==> src/rtl/uart_tx_arbiter_pkg.sv <==
// uart_tx_arbiter_pkg: shared FSM state encoding and defaults for the UART TX arbiter.
package uart_tx_arbiter_pkg;
   typedef enum logic [1:0] {ST_IDLE, ST_LAUNCH, ST_WAIT_RISE, ST_WAIT_FALL} state_e;
   localparam int DEFAULT_DATA_W = 8;
endpackage

==> src/rtl/uart_tx_arbiter_rr_arbiter.sv <==
// rr_arbiter: combinational rotate-priority encoder; first request at or after i_ptr wins.
module rr_arbiter #(
   parameter int N  = 4,
   parameter int IW = $clog2(N)
) (
   input  logic [N-1:0]  i_req,
   input  logic [IW-1:0] i_ptr,
   output logic [N-1:0]  o_gnt,
   output logic [IW-1:0] o_idx,
   output logic          o_valid
);
   always_comb begin
      logic [IW-1:0] j;
      j = '0;
      o_gnt = '0;
      o_idx = '0;
      o_valid = 1'b0;
      // scan from farthest to nearest so the nearest match at or after i_ptr is written last
      for (int k = N - 1; k >= 0; k--) begin
         j = IW'((int'(i_ptr) + k) % N);
         if (i_req[j]) begin
            o_valid = 1'b1;
            o_idx = j;
         end
      end
      o_gnt[o_idx] = o_valid;
   end
endmodule

==> src/rtl/uart_tx_arbiter.sv <==
// uart_tx_arbiter: round-robin share of one uart_tx between N_REQ byte sources,
// with packet lock held until the byte flagged last.
module uart_tx_arbiter
   import uart_tx_arbiter_pkg::*;
#(
   parameter int N_REQ         = 4,
   parameter int DATA_W        = DEFAULT_DATA_W,
   parameter int BUSY_WAIT_MAX = 16
) (
   input  logic                      clk,
   input  logic                      rst,
   input  logic [N_REQ-1:0]          i_req,
   input  logic [N_REQ-1:0]          i_last,
   input  logic [N_REQ*DATA_W-1:0]   i_data,
   output logic [N_REQ-1:0]          o_ack,
   output logic [N_REQ-1:0]          o_grant,
   output logic                      o_tx_start,
   output logic [DATA_W-1:0]         o_tx_data,
   input  logic                      i_tx_busy,
   output logic                      o_err_timeout
);
   localparam int IW = $clog2(N_REQ);
   localparam int CW = $clog2(BUSY_WAIT_MAX + 1);

   state_e              r_state, w_state;
   logic                r_lock, w_lock;
   logic [IW-1:0]       r_owner, w_owner;
   logic [IW-1:0]       r_ptr, w_ptr;
   logic [CW-1:0]       r_cnt, w_cnt;
   logic [DATA_W-1:0]   r_tx_data, w_tx_data;
   logic [N_REQ-1:0]    r_ack, w_ack;
   logic [N_REQ-1:0]    r_grant, w_grant;
   logic                r_start, w_start;
   logic                r_err, w_err;

   logic [N_REQ-1:0]    w_arb_gnt;
   logic [IW-1:0]       w_arb_idx;
   logic                w_arb_valid;
   logic [IW-1:0]       w_win;
   logic [N_REQ-1:0]    w_onehot;
   logic                w_go;

   rr_arbiter #(.N(N_REQ), .IW(IW)) u_rr (
      .i_req   (i_req),
      .i_ptr   (r_ptr),
      .o_gnt   (w_arb_gnt),
      .o_idx   (w_arb_idx),
      .o_valid (w_arb_valid)
   );

   // a locked owner bypasses the arbiter entirely; nobody else can win meanwhile
   assign w_win    = r_lock ? r_owner : w_arb_idx;
   assign w_onehot = r_lock ? N_REQ'(1) << r_owner : w_arb_gnt;
   assign w_go     = !i_tx_busy && (r_lock ? i_req[r_owner] : w_arb_valid);

   always_comb begin
      w_state   = r_state;
      w_lock    = r_lock;
      w_owner   = r_owner;
      w_ptr     = r_ptr;
      w_cnt     = r_cnt;
      w_tx_data = r_tx_data;
      w_ack     = '0;
      w_grant   = r_grant;
      w_start   = 1'b0;
      w_err     = 1'b0;
      case (r_state)
         ST_IDLE: begin
            if (r_lock && !i_req[r_owner]) begin
               w_lock  = 1'b0;
               w_grant = '0;
            end else if (w_go) begin
               w_tx_data = i_data[int'(w_win)*DATA_W +: DATA_W];
               w_start   = 1'b1;
               w_ack     = w_onehot;
               w_grant   = w_onehot;
               w_lock    = !i_last[w_win];
               w_owner   = w_win;
               w_ptr     = IW'((int'(w_win) + 1) % N_REQ);
               w_state   = ST_LAUNCH;
            end
         end
         ST_LAUNCH: begin
            w_cnt   = '0;
            w_state = ST_WAIT_RISE;
         end
         ST_WAIT_RISE: begin
            if (i_tx_busy) begin
               w_state = ST_WAIT_FALL;
            end else if (r_cnt == CW'(BUSY_WAIT_MAX - 1)) begin
               w_err   = 1'b1;
               w_lock  = 1'b0;
               w_grant = '0;
               w_state = ST_IDLE;
            end else begin
               w_cnt = r_cnt + 1'b1;
            end
         end
         ST_WAIT_FALL: begin
            if (!i_tx_busy) begin
               w_state = ST_IDLE;
               w_grant = r_lock ? r_grant : '0;
            end
         end
         default: w_state = ST_IDLE;
      endcase
   end

   always_ff @(posedge clk) begin
      if (rst) begin
         r_state   <= ST_IDLE;
         r_lock    <= 1'b0;
         r_owner   <= '0;
         r_ptr     <= '0;
         r_cnt     <= '0;
         r_tx_data <= '0;
         r_ack     <= '0;
         r_grant   <= '0;
         r_start   <= 1'b0;
         r_err     <= 1'b0;
      end else begin
         r_state   <= w_state;
         r_lock    <= w_lock;
         r_owner   <= w_owner;
         r_ptr     <= w_ptr;
         r_cnt     <= w_cnt;
         r_tx_data <= w_tx_data;
         r_ack     <= w_ack;
         r_grant   <= w_grant;
         r_start   <= w_start;
         r_err     <= w_err;
      end
   end

   assign o_ack         = r_ack;
   assign o_grant       = r_grant;
   assign o_tx_start    = r_start;
   assign o_tx_data     = r_tx_data;
   assign o_err_timeout = r_err;
endmodule

==> config.mk <==
export PLATFORM = asap7
export DESIGN_NAME = uart_tx_arbiter
export DESIGN_NICKNAME = d
export VERILOG_FILES = /design/src/rtl/uart_tx_arbiter_pkg.sv /design/src/rtl/uart_tx_arbiter_rr_arbiter.sv /design/src/rtl/uart_tx_arbiter.sv
export SDC_FILE = /design/constraint.sdc
export NUM_CORES = 1
export LEC_CHECK = 0
export BUFFER_PORTS_ARGS = -buffer_cell BUFx2_ASAP7_75t_R
export CORE_ASPECT_RATIO = 1.2
export CORE_MARGIN = 1
export CORE_UTILIZATION = 40
export CORNER = TC
export DETAILED_ROUTE_END_ITERATION = 12
export MAX_ROUTING_LAYER = M5
export PLACE_DENSITY = 0.62
export REMOVE_ABC_BUFFERS = 1
export SLEW_MARGIN = 40
export SYNTH_ARGS = -nofsm -noshare
export SYNTH_HDL_FRONTEND = slang
export SYNTH_SLANG_ARGS = --single-unit
==> constraint.sdc <==
# times in ps, capacitances in fF
create_clock -name clk -period 394 [get_ports clk]
set_input_delay 78.8 -clock clk [delete_from_list [all_inputs] [get_ports clk]]
set_output_delay 78.8 -clock clk [all_outputs]
set_load 10 [all_outputs]
== After elaboration in Yosys (flattened, before gate mapping) ==
Cells that the tools add are included.

* Word-level logic and storage cells: 109
* Memory bits (writable): 0
* Register bits: 30
* Bits in latches: 0
* Memory bits (read-only): 0
* Memories kept: 0
* Input port bits: 43
* Output and inout port bits: 18

* Order comparisons: 8
* Eq/ne operators: 13
* Shifts and indexed selects: 2
* $add $sub $neg: 5
* Multiply operators: 0
* Multiplexer cells: 48
* Div/mod/pow operators: 0
* Bitwise gates (word level): 5
* Reduce and logical (&&, ||, !) cells: 18

{| class="wikitable"
|+ Operator list
! kind !! count
|-
| 32-bit by 6-bit indexed part select with 8-bit output || 1
|-
| 4-bit two-way mux || 7
|-
| 2-bit by 3-bit less-than comparator with 1-bit output, second input constant || 7
|-
| 2-bit two-way mux || 10
|-
| 1-bit two-way mux || 18
|-
| 2-bit inequality test, second input constant || 7
|-
| 1-bit binary-select mux with 2-bit select || 6
|-
| 4-bit case mux with 3 select lines || 1
|-
| 5-bit two-way mux || 2
|-
| 5-bit case mux with 2 select lines || 1
|-
| 2-bit case mux with 4 select lines || 1
|-
| 4-bit AND reduction || 2
|-
| 3-bit inequality test, second input constant || 2
|-
| 3-bit AND reduction || 2
|-
| 6-bit AND reduction || 1
|-
| 3-bit OR reduction || 2
|-
| 5-bit by 1-bit adder with 5-bit output, second input constant || 1
|-
| 5-bit by 4-bit == test with 1-bit output, second input constant || 1
|-
| 2-bit by 1-bit adder with 2-bit output, second input constant || 2
|-
| 2-bit adder, second input constant || 2
|-
| 4-bit bitwise AND || 1
|-
| 2-bit == test, second input constant || 2
|-
| 1-bit NOT || 4
|-
| 2-bit nonzero test || 2
|-
| other kinds (10) || 14
|}

== Depth between registers and ports, before layout ==
Gate-level depths: netlist (run 1).

* Depth after elaboration: 16
* Mapped depth: 9
* Mapped depth without buffers: 7

== Cells and area by module ==
From an unflattened synthesis (run 1), not the netlist that was laid out.

* Cell total of the unflattened synthesis: 257
* Area total of the unflattened synthesis: 29.393 sq um

{| class="wikitable"
|+ Modules (own cells, without submodules)
! module !! seq. area each (sq um) !! area an instance (sq um) !! times used !! cells an instance
|-
| uart_tx_arbiter || 8.748 || 26.084 || 1 || 224
|-
| rr_arbiter || 0.000 || 3.310 || 1 || 33
|}

== Least setup slack after synthesis (run 1) ==
Ideal clock, no wire load.

* Kind: input port to flip-flop
* Start point: in i_req[1]
* End point: reg r_lock
* Path buffers: 2
* Arrival time: 309.0 ps
* Library setup time: 20.3 ps
* Required time: 373.7 ps
* Path slack: 64.7 ps
* Stages: 9
* Cell sequence: BUFx6f -> OA211x2 -> OA211x2 -> AO221x2 -> BUFx6f -> AND2x2 -> AOI21x1 -> AO21x1 -> AO32x2

* Longest elaborated chain between the ends: 13
* Elaborated cells between the ends (all ways): 31
* Those cells by class: eq/ne: 1; mux: 25; reduce/logical: 5

{| class="wikitable"
|+ Ends and longest elaborated chain
! what !! RTL line !! source
|-
| from (decl) || uart_tx_arbiter.sv:12 || <nowiki>input logic [N_REQ-1:0] i_req,</nowiki>
|-
| 1-bit binary-select mux with 2-bit select || uart_tx_arbiter_rr_arbiter.sv:21 || <nowiki>if (i_req[j]) begin</nowiki>
|-
| 1-bit two-way mux (implied by the code) || uart_tx_arbiter_rr_arbiter.sv:21 ||
|-
| 2-bit two-way mux (4 in a row) || uart_tx_arbiter_rr_arbiter.sv:21 ||
|-
| 2-bit two-way mux || uart_tx_arbiter.sv:52 || <nowiki>assign w_win = r_lock ? r_owner : w_arb_idx;</nowiki>
|-
| 1-bit binary-select mux with 2-bit select || uart_tx_arbiter.sv:77 || <nowiki>w_lock = !i_last[w_win];</nowiki>
|-
| 1-bit two-way mux (implied by the code) || uart_tx_arbiter.sv:77 ||
|-
| 1-bit logical NOT || uart_tx_arbiter.sv:77 ||
|-
| 1-bit two-way mux || uart_tx_arbiter.sv:72 || <nowiki>end else if (w_go) begin</nowiki>
|-
| 1-bit two-way mux || uart_tx_arbiter.sv:69 || <nowiki>if (r_lock && !i_req[r_owner]) begin</nowiki>
|-
| 1-bit case mux with 2 select lines || uart_tx_arbiter.sv:67 || <nowiki>case (r_state)</nowiki>
|-
| to (signal assigned) || uart_tx_arbiter.sv:123 || <nowiki>r_lock <= w_lock;</nowiki>
|-
| to (decl) || uart_tx_arbiter.sv:26 || <nowiki>logic r_lock, w_lock;</nowiki>
|}

Parallel ways exist; a longest one is shown, timed or not. The select of a mux whose other input is x is not followed.
A chain may end at the register's enable or synchronous reset.

== Final worst setup path (run 1) ==
* Start point: reg r_ptr[0]
* End point: reg r_tx_data[7] (netlist: o_tx_data[7])

* Longest elaborated chain between the ends: 10
* Elaborated cells between the ends (all ways): 24
* Those cells by class: add/sub: 3; shift: 1; mux: 18; reduce/logical: 2

{| class="wikitable"
|+ Ends and longest elaborated chain
! what !! RTL line !! source
|-
| from (decl) || uart_tx_arbiter.sv:28 || <nowiki>logic [IW-1:0] r_ptr, w_ptr;</nowiki>
|-
| from (signal assigned) || uart_tx_arbiter.sv:125 || <nowiki>r_ptr <= w_ptr;</nowiki>
|-
| branches (longest 10 deep; another with 2-bit adder) || - ||
|-
| to (signal assigned) || uart_tx_arbiter.sv:127 || <nowiki>r_tx_data <= w_tx_data;</nowiki>
|-
| to (decl) || uart_tx_arbiter.sv:30 || <nowiki>logic [DATA_W-1:0] r_tx_data, w_tx_data;</nowiki>
|}

Parallel ways; which one is timed is not known. The select of a mux whose other input is x is not followed.

==> flow_summary.ini, run 1 <==
[final_layout]
final_layout_size_suffix_gt1_share_pct = 47.4
commonest_non_fill_non_tap_cell_in_the_layout = BUFx2
final_net_count = 348
diode_count = 0
layout.cells.most_common_list = BUFx2 (65), INVx1 (37), AND2x2 (33), DFFHQNx1 (30)
fill_cells = 398
layout-area-overhead-vs-synth_pct = 24.3

[grt]
grt_max_degree = 24
grt.m2_usage_pct = 14.2
grt_use_total_pct = 9.03
global_route_wire_length_before_repair_um = 950
global_route_layer_with_the_greatest_usage = M2
m3_usage_grt_pct = 13.9
number_of_global_route_vias_before_repair = 2203
gr-total-overflow = 0
global_route.usage.m4_pct = 3.13

[sta]
setup_tns_ps = 0
fin_crit_sh_pct = 87.1
post-route-min-period_ps = 343
clock.fmax_mhz = 2920
setup_violations = 0
drv_slew = 0
worst_clock_skew_ps = 4.65
final.setup.worst_slack_ps = 51.0
finalHoldViolCount = 0
worst_pin_slew_ps = 97.7
worst_hold_margin_ps = 59.4
max_slew_margin_pct = 69.5
rsz0062_at_grt = false

[power]
total_power_uw = 388
vdd_ir_drop_max_mv = 2.11
power.static_leakage_nw = 30.5
power_density_mw_per_mm2 = 11100

[placed_design]
place_ws_ps = 20.8
io_buffer_count = 60
dp_hpwl_um = 453
place_congestion = 0.567

[drt]
viasPerCell = 5.95
drt_iter0_drc = 64
drc = 0
detailedRoute.firstPassIterationCount = 4
via_count = 2212
antenna_violating_nets_post_route = 0
finalWirelength_um = 583
wire_per_inst_um = 1.57

[job]
drv.max_cap_violation_count = 0

[clocking]
number_of_setup_buffers_added_after_cts = 0
cts_max_level = 2
cts-root-buf = BUFx2
cts_made_buffers = 5
post_cts_resized = 0
cts.clk_slew.worst_paths_ps = 33
tritoncts = built
cts_num_sinks = 30
cts.hold.buffers_added = 0
insertion_delay_ps = 51
clk_path_buf_depth = 2

[yosys]
yosys.area.top_type_share_pct = 31.2
async_reset_ff_share_pct = 0
avgSynthCellArea_um2 = 0.115
synthFlopType = DFFHQNx1
synthCells = 244
share_of_the_yosys_chip_area_belonging_to_registers_pct = 31.2
synth-seq-cells = 30
synth_area_um2 = 28.1
yosysWarningCount = 1
synth.largest_area_cell = DFFHQNx1
synth.area.top_cells = DFFHQNx1 (31%), AND2x2 (10%), OA211x2 (6.6%)
synth_cell_type_count = 29

[critical_path]
startpoint = r_ptr[0]$_SDFFE_PP0P_
worst_setup_path_start_kind = register
cp_max_fo = 17
r2r_start = r_ptr[0]$_SDFFE_PP0P_
worst_ep_arrival_ps = 380
worst-setup-path-type = reg2reg
cp-end-kind = register
worstPathRequired_ps = 431

[floorplanning]
die_width_um = 9.65
io-pin-count = 61
floorplan.core_area_um2 = 67.8
initial_utilization_pct = 41.4
dieHeight_um = 11.2
num_rows = 33
die-area_um2 = 108

[min_path]
min-delay-path-class = in2reg
min-delay-start = i_data[28]

[run_status]
outcome = finished, final reports clean
## flip-flops by register name, indices dropped and copies added, names as in the netlist
| register | count |
|---|---|
| r_owner | 2 |
| r_cnt | 5 |
| o_ack | 4 |
| o_tx_start | 1 |
| o_tx_data | 8 |
| r_lock | 1 |
| r_state | 2 |
| o_err_timeout | 1 |
| o_grant | 4 |
| r_ptr | 2 |
## power by group
part	switching (mW)	leakage, nW	total [mW]	internal [mW]
clock	0.0340	1.50	0.0872	0.0532
combinational	0.104	22.3	0.180	0.0762
sequential	0.00930	6.67	0.121	0.111
total	0.147	30.5	0.388	0.241
## final timing paths
kind | cells after the start | slack, ps | to
setup / recovery | 7 | 51 | o_tx_data[7]$_SDFFE_PP0P_
hold / removal | 4 | 59 | o_tx_data[4]$_SDFFE_PP0P_
setup reg to reg | 7 | 51 | o_tx_data[7]$_SDFFE_PP0P_
hold reg to reg | 2 | 60 | r_cnt[4]$_SDFFE_PP0P_
## Yosys cell counts, drive strengths merged, types with 2 or more instances
cell type,instances
INV,37
AND2,33
DFFHQN,30
AO21,19
NAND2,19
OA211,16
BUF,12
OR3,12
OA21,11
AOI21,9
NOR2,8
AND3,7
OAI21,6
OR2,5
OR4,5
OA33,3
AO32,2
AOI211,2
OAI22,2
## stage by stage
stage / instances / instance area [um2] / util (%)
6_report: 372 / 34.9 / 51.4
5_1_grt: 372 / 34.9 / 51.4
4_1_cts: 372 / 34.9 / 51.4
3_5_place_dp: 364 / 33.8 / 49.8
3_3_place_gp: 364 / 33.8 / 49.8
2_1_floorplan: 232 / 26.9 / -
## routing by layer
layer  share of wire, %  vias to the layer above  wire (um)
M2                   39                     1128        228
M1                    -                      945          -
M6                    0                        0          0
M3                   48                       97        280
M5                  5.0                        0         29
M7                    0                        -          0
M4                  7.5                       42         44
## layout make-up
type                    count  area (um2)  area share (%)
well taps                  66        1.92            5.52
repair buffers             66        4.90            14.0
flip-flops and latches     30        8.75            25.1
multi-input cells         165        16.6            47.5
clock buffers               8        1.12            3.22
inverters                  37        1.62            4.64
## cell families after synthesis
kind of cell | Yosys count | synth area share (%)
AND/OR/NAND/NOR | 90 | 28.6
AO/OA/AOI/OAI | 74 | 29.9
buffers and inverters | 49 | 9.77
flip-flops | 30 | 31.2
XOR/XNOR | 1 | 0.623
## critical path: stages, from the launching register on
cell	delay [ps]
DFFHQNx1	83
AOI21x1	21
OR3x1	31
OA211x2	39
OA22x2	52
OA211x2	53
OR3x1	32
AOI21x1	12
Power figures use the tool's default switching activity.
==> run 2: changes to the inputs <==
clock period = 340 ps   (was 394 ps; I/O delays follow)
==> run 2 against run 1 <==
Clock skew grew 0.053 ps; final area rose by 2.6%; clock power is 9.5% lower; core utilization is 1.3 points higher; cell count up 3.2%; non-clock buffer count grew 12; critical path depth is the same; routed wire length rose by 5.0%; flip-flop and latch count is the same; critical path type unchanged; largest cell class unchanged; highest routed layer unchanged.
==> flow_summary.ini, run 2 (synthesized netlist as in run 1, its figures left out) <==
[run_status]
outcome = finished, final reports clean

[grt]
grt_use_total_pct = 9.59
grt_max_degree = 21
global_route_wire_length_before_repair_um = 997
gr-total-overflow = 0
number_of_global_route_vias_before_repair = 2312

[sta]
worst_hold_margin_ps = 49.9
drv_slew = 0
worst_clock_skew_ps = 4.71
rsz0062_at_grt = false
finalHoldViolCount = 0
setup_tns_ps = 0
fin_crit_sh_pct = 97.1
final.setup.worst_slack_ps = 9.95
max_slew_margin_pct = 76.8
post-route-min-period_ps = 330
clock.fmax_mhz = 3030
setup_violations = 0
worst_pin_slew_ps = 74.2

[drt]
drt_iter0_drc = 55
wire_per_inst_um = 1.59
detailedRoute.firstPassIterationCount = 2
antenna_violating_nets_post_route = 0
viasPerCell = 5.95
finalWirelength_um = 612
via_count = 2284
drc = 0

[floorplanning]
floorplan.core_area_um2 = 67.8
initial_utilization_pct = 41.4
die_width_um = 9.65
die-area_um2 = 108
io-pin-count = 61
dieHeight_um = 11.2
num_rows = 33

[critical_path]
cp_max_fo = 17
critPathMaxStageDelay_ps = 68
cp-end-kind = register
critPathSlowestCell = DFFHQNx1
worstPathCellList = OA211x2 -> OA211x2 -> AO221x2 -> AND2x2 -> OA211x2 -> OA21x2 -> AO21x1
worst_ep_arrival_ps = 378
worst_setup_path_start_kind = register
worst-setup-path-type = reg2reg
worstPathRequired_ps = 388
cp_dominant_cell_by_count = OA211x2

[placed_design]
dp_hpwl_um = 486
place_congestion = 0.566
io_buffer_count = 60
post_dp_cell_area_um2 = 34.9
place_ws_ps = -5.56
numPlacedInstances = 376

[power]
power_density_mw_per_mm2 = 12400
power.static_leakage_nw = 31.8
total_power_uw = 443
vdd_ir_drop_max_mv = 2.16

[final_layout]
layout.cells.most_common_list = BUFx2 (65), INVx1 (37), AND2x2 (33), DFFHQNx1 (29)
final_net_count = 360
layout-area-overhead-vs-synth_pct = 27.5
commonest_non_fill_non_tap_cell_in_the_layout = BUFx2
final_layout_size_suffix_gt1_share_pct = 49.7
largest_reg_flops = 8
postLayoutCellArea_um2 = 35.8
final_util_pct = 52.8
diode_count = 0
post_layout_nonfiller_instances = 384

[clocking]
tritoncts = built
clk_path_buf_depth = 2
cts-root-buf = BUFx2
cts.hold.buffers_added = 0
cts_max_level = 2
cts_made_buffers = 5
cts_num_sinks = 30
cts.clk_slew.worst_paths_ps = 31
insertion_delay_ps = 52

[min_path]
min-delay-path-class = in2reg

[job]
drv.max_cap_violation_count = 0
==> run 2: cell count changes in the layout (fill, tap and decap cells not counted), sizes merged <==
cell and change:
INV +1, BUF +11
==> run 2: cell type report <==
| type | count | area [um2] |
|---|---|---|
| Fill cell | 393 | 32.0 |
| Multi-Input combinational cell | 165 | 16.6 |
| Sequential cell | 30 | 8.76 |
| Timing Repair Buffer | 78 | 6.07 |
| Tap cell | 66 | 1.92 |
| Inverter | 37 | 1.62 |
| Clock buffer | 7 | 0.773 |
| Clock inverter | 1 | 0.0729 |
==> run 2: report_power, final <==
| part | leakage (nW) | switching, mW | internal [mW] |
|---|---|---|---|
| sequential | 6.72 | 0.0105 | 0.129 |
| combinational | 24.0 | 0.124 | 0.100 |
| clock | 1.03 | 0.0382 | 0.0406 |
==> run 2: critical path: cells and delay by family (launching register included) <==
family / cells / cell delay, ps
and+or+nand+nor: 1 / 33
DFF: 1 / 68
AOI/OAI and AO/OA: 6 / 223
==> run 2: metal layers <==
| metal | global-route usage [%] | up-vias | wire length, um |
|---|---|---|---|
| M4 | 3.32 | 36 | 53 |
| M2 | 14.9 | 1181 | 228 |
| M5 | 2.80 | 0 | 30 |
| M6 | - | 0 | 0 |
| M7 | - | - | 0 |
| M1 | - | 969 | - |
| M3 | 14.9 | 98 | 299 |
==> run 2: what timing repair did <==
action | in CTS | in global routing
setup buffers | 0 | 0
resized for setup | 0 | 1
endpoints found under the setup margin | 0 | 1
==> run 2: final timing paths <==
kind                    startpoint                         to  slack (ps)  cells after the start
min reg2reg  r_cnt[4]$_SDFFE_PP0P_      r_cnt[4]$_SDFFE_PP0P_          60                      2
max          r_ptr[1]$_SDFFE_PP0P_  o_tx_data[2]$_SDFFE_PP0P_          10                      7
min                     i_data[28]  o_tx_data[4]$_SDFFE_PP0P_          50                      4
max reg2reg  r_ptr[1]$_SDFFE_PP0P_  o_tx_data[2]$_SDFFE_PP0P_          10                      7
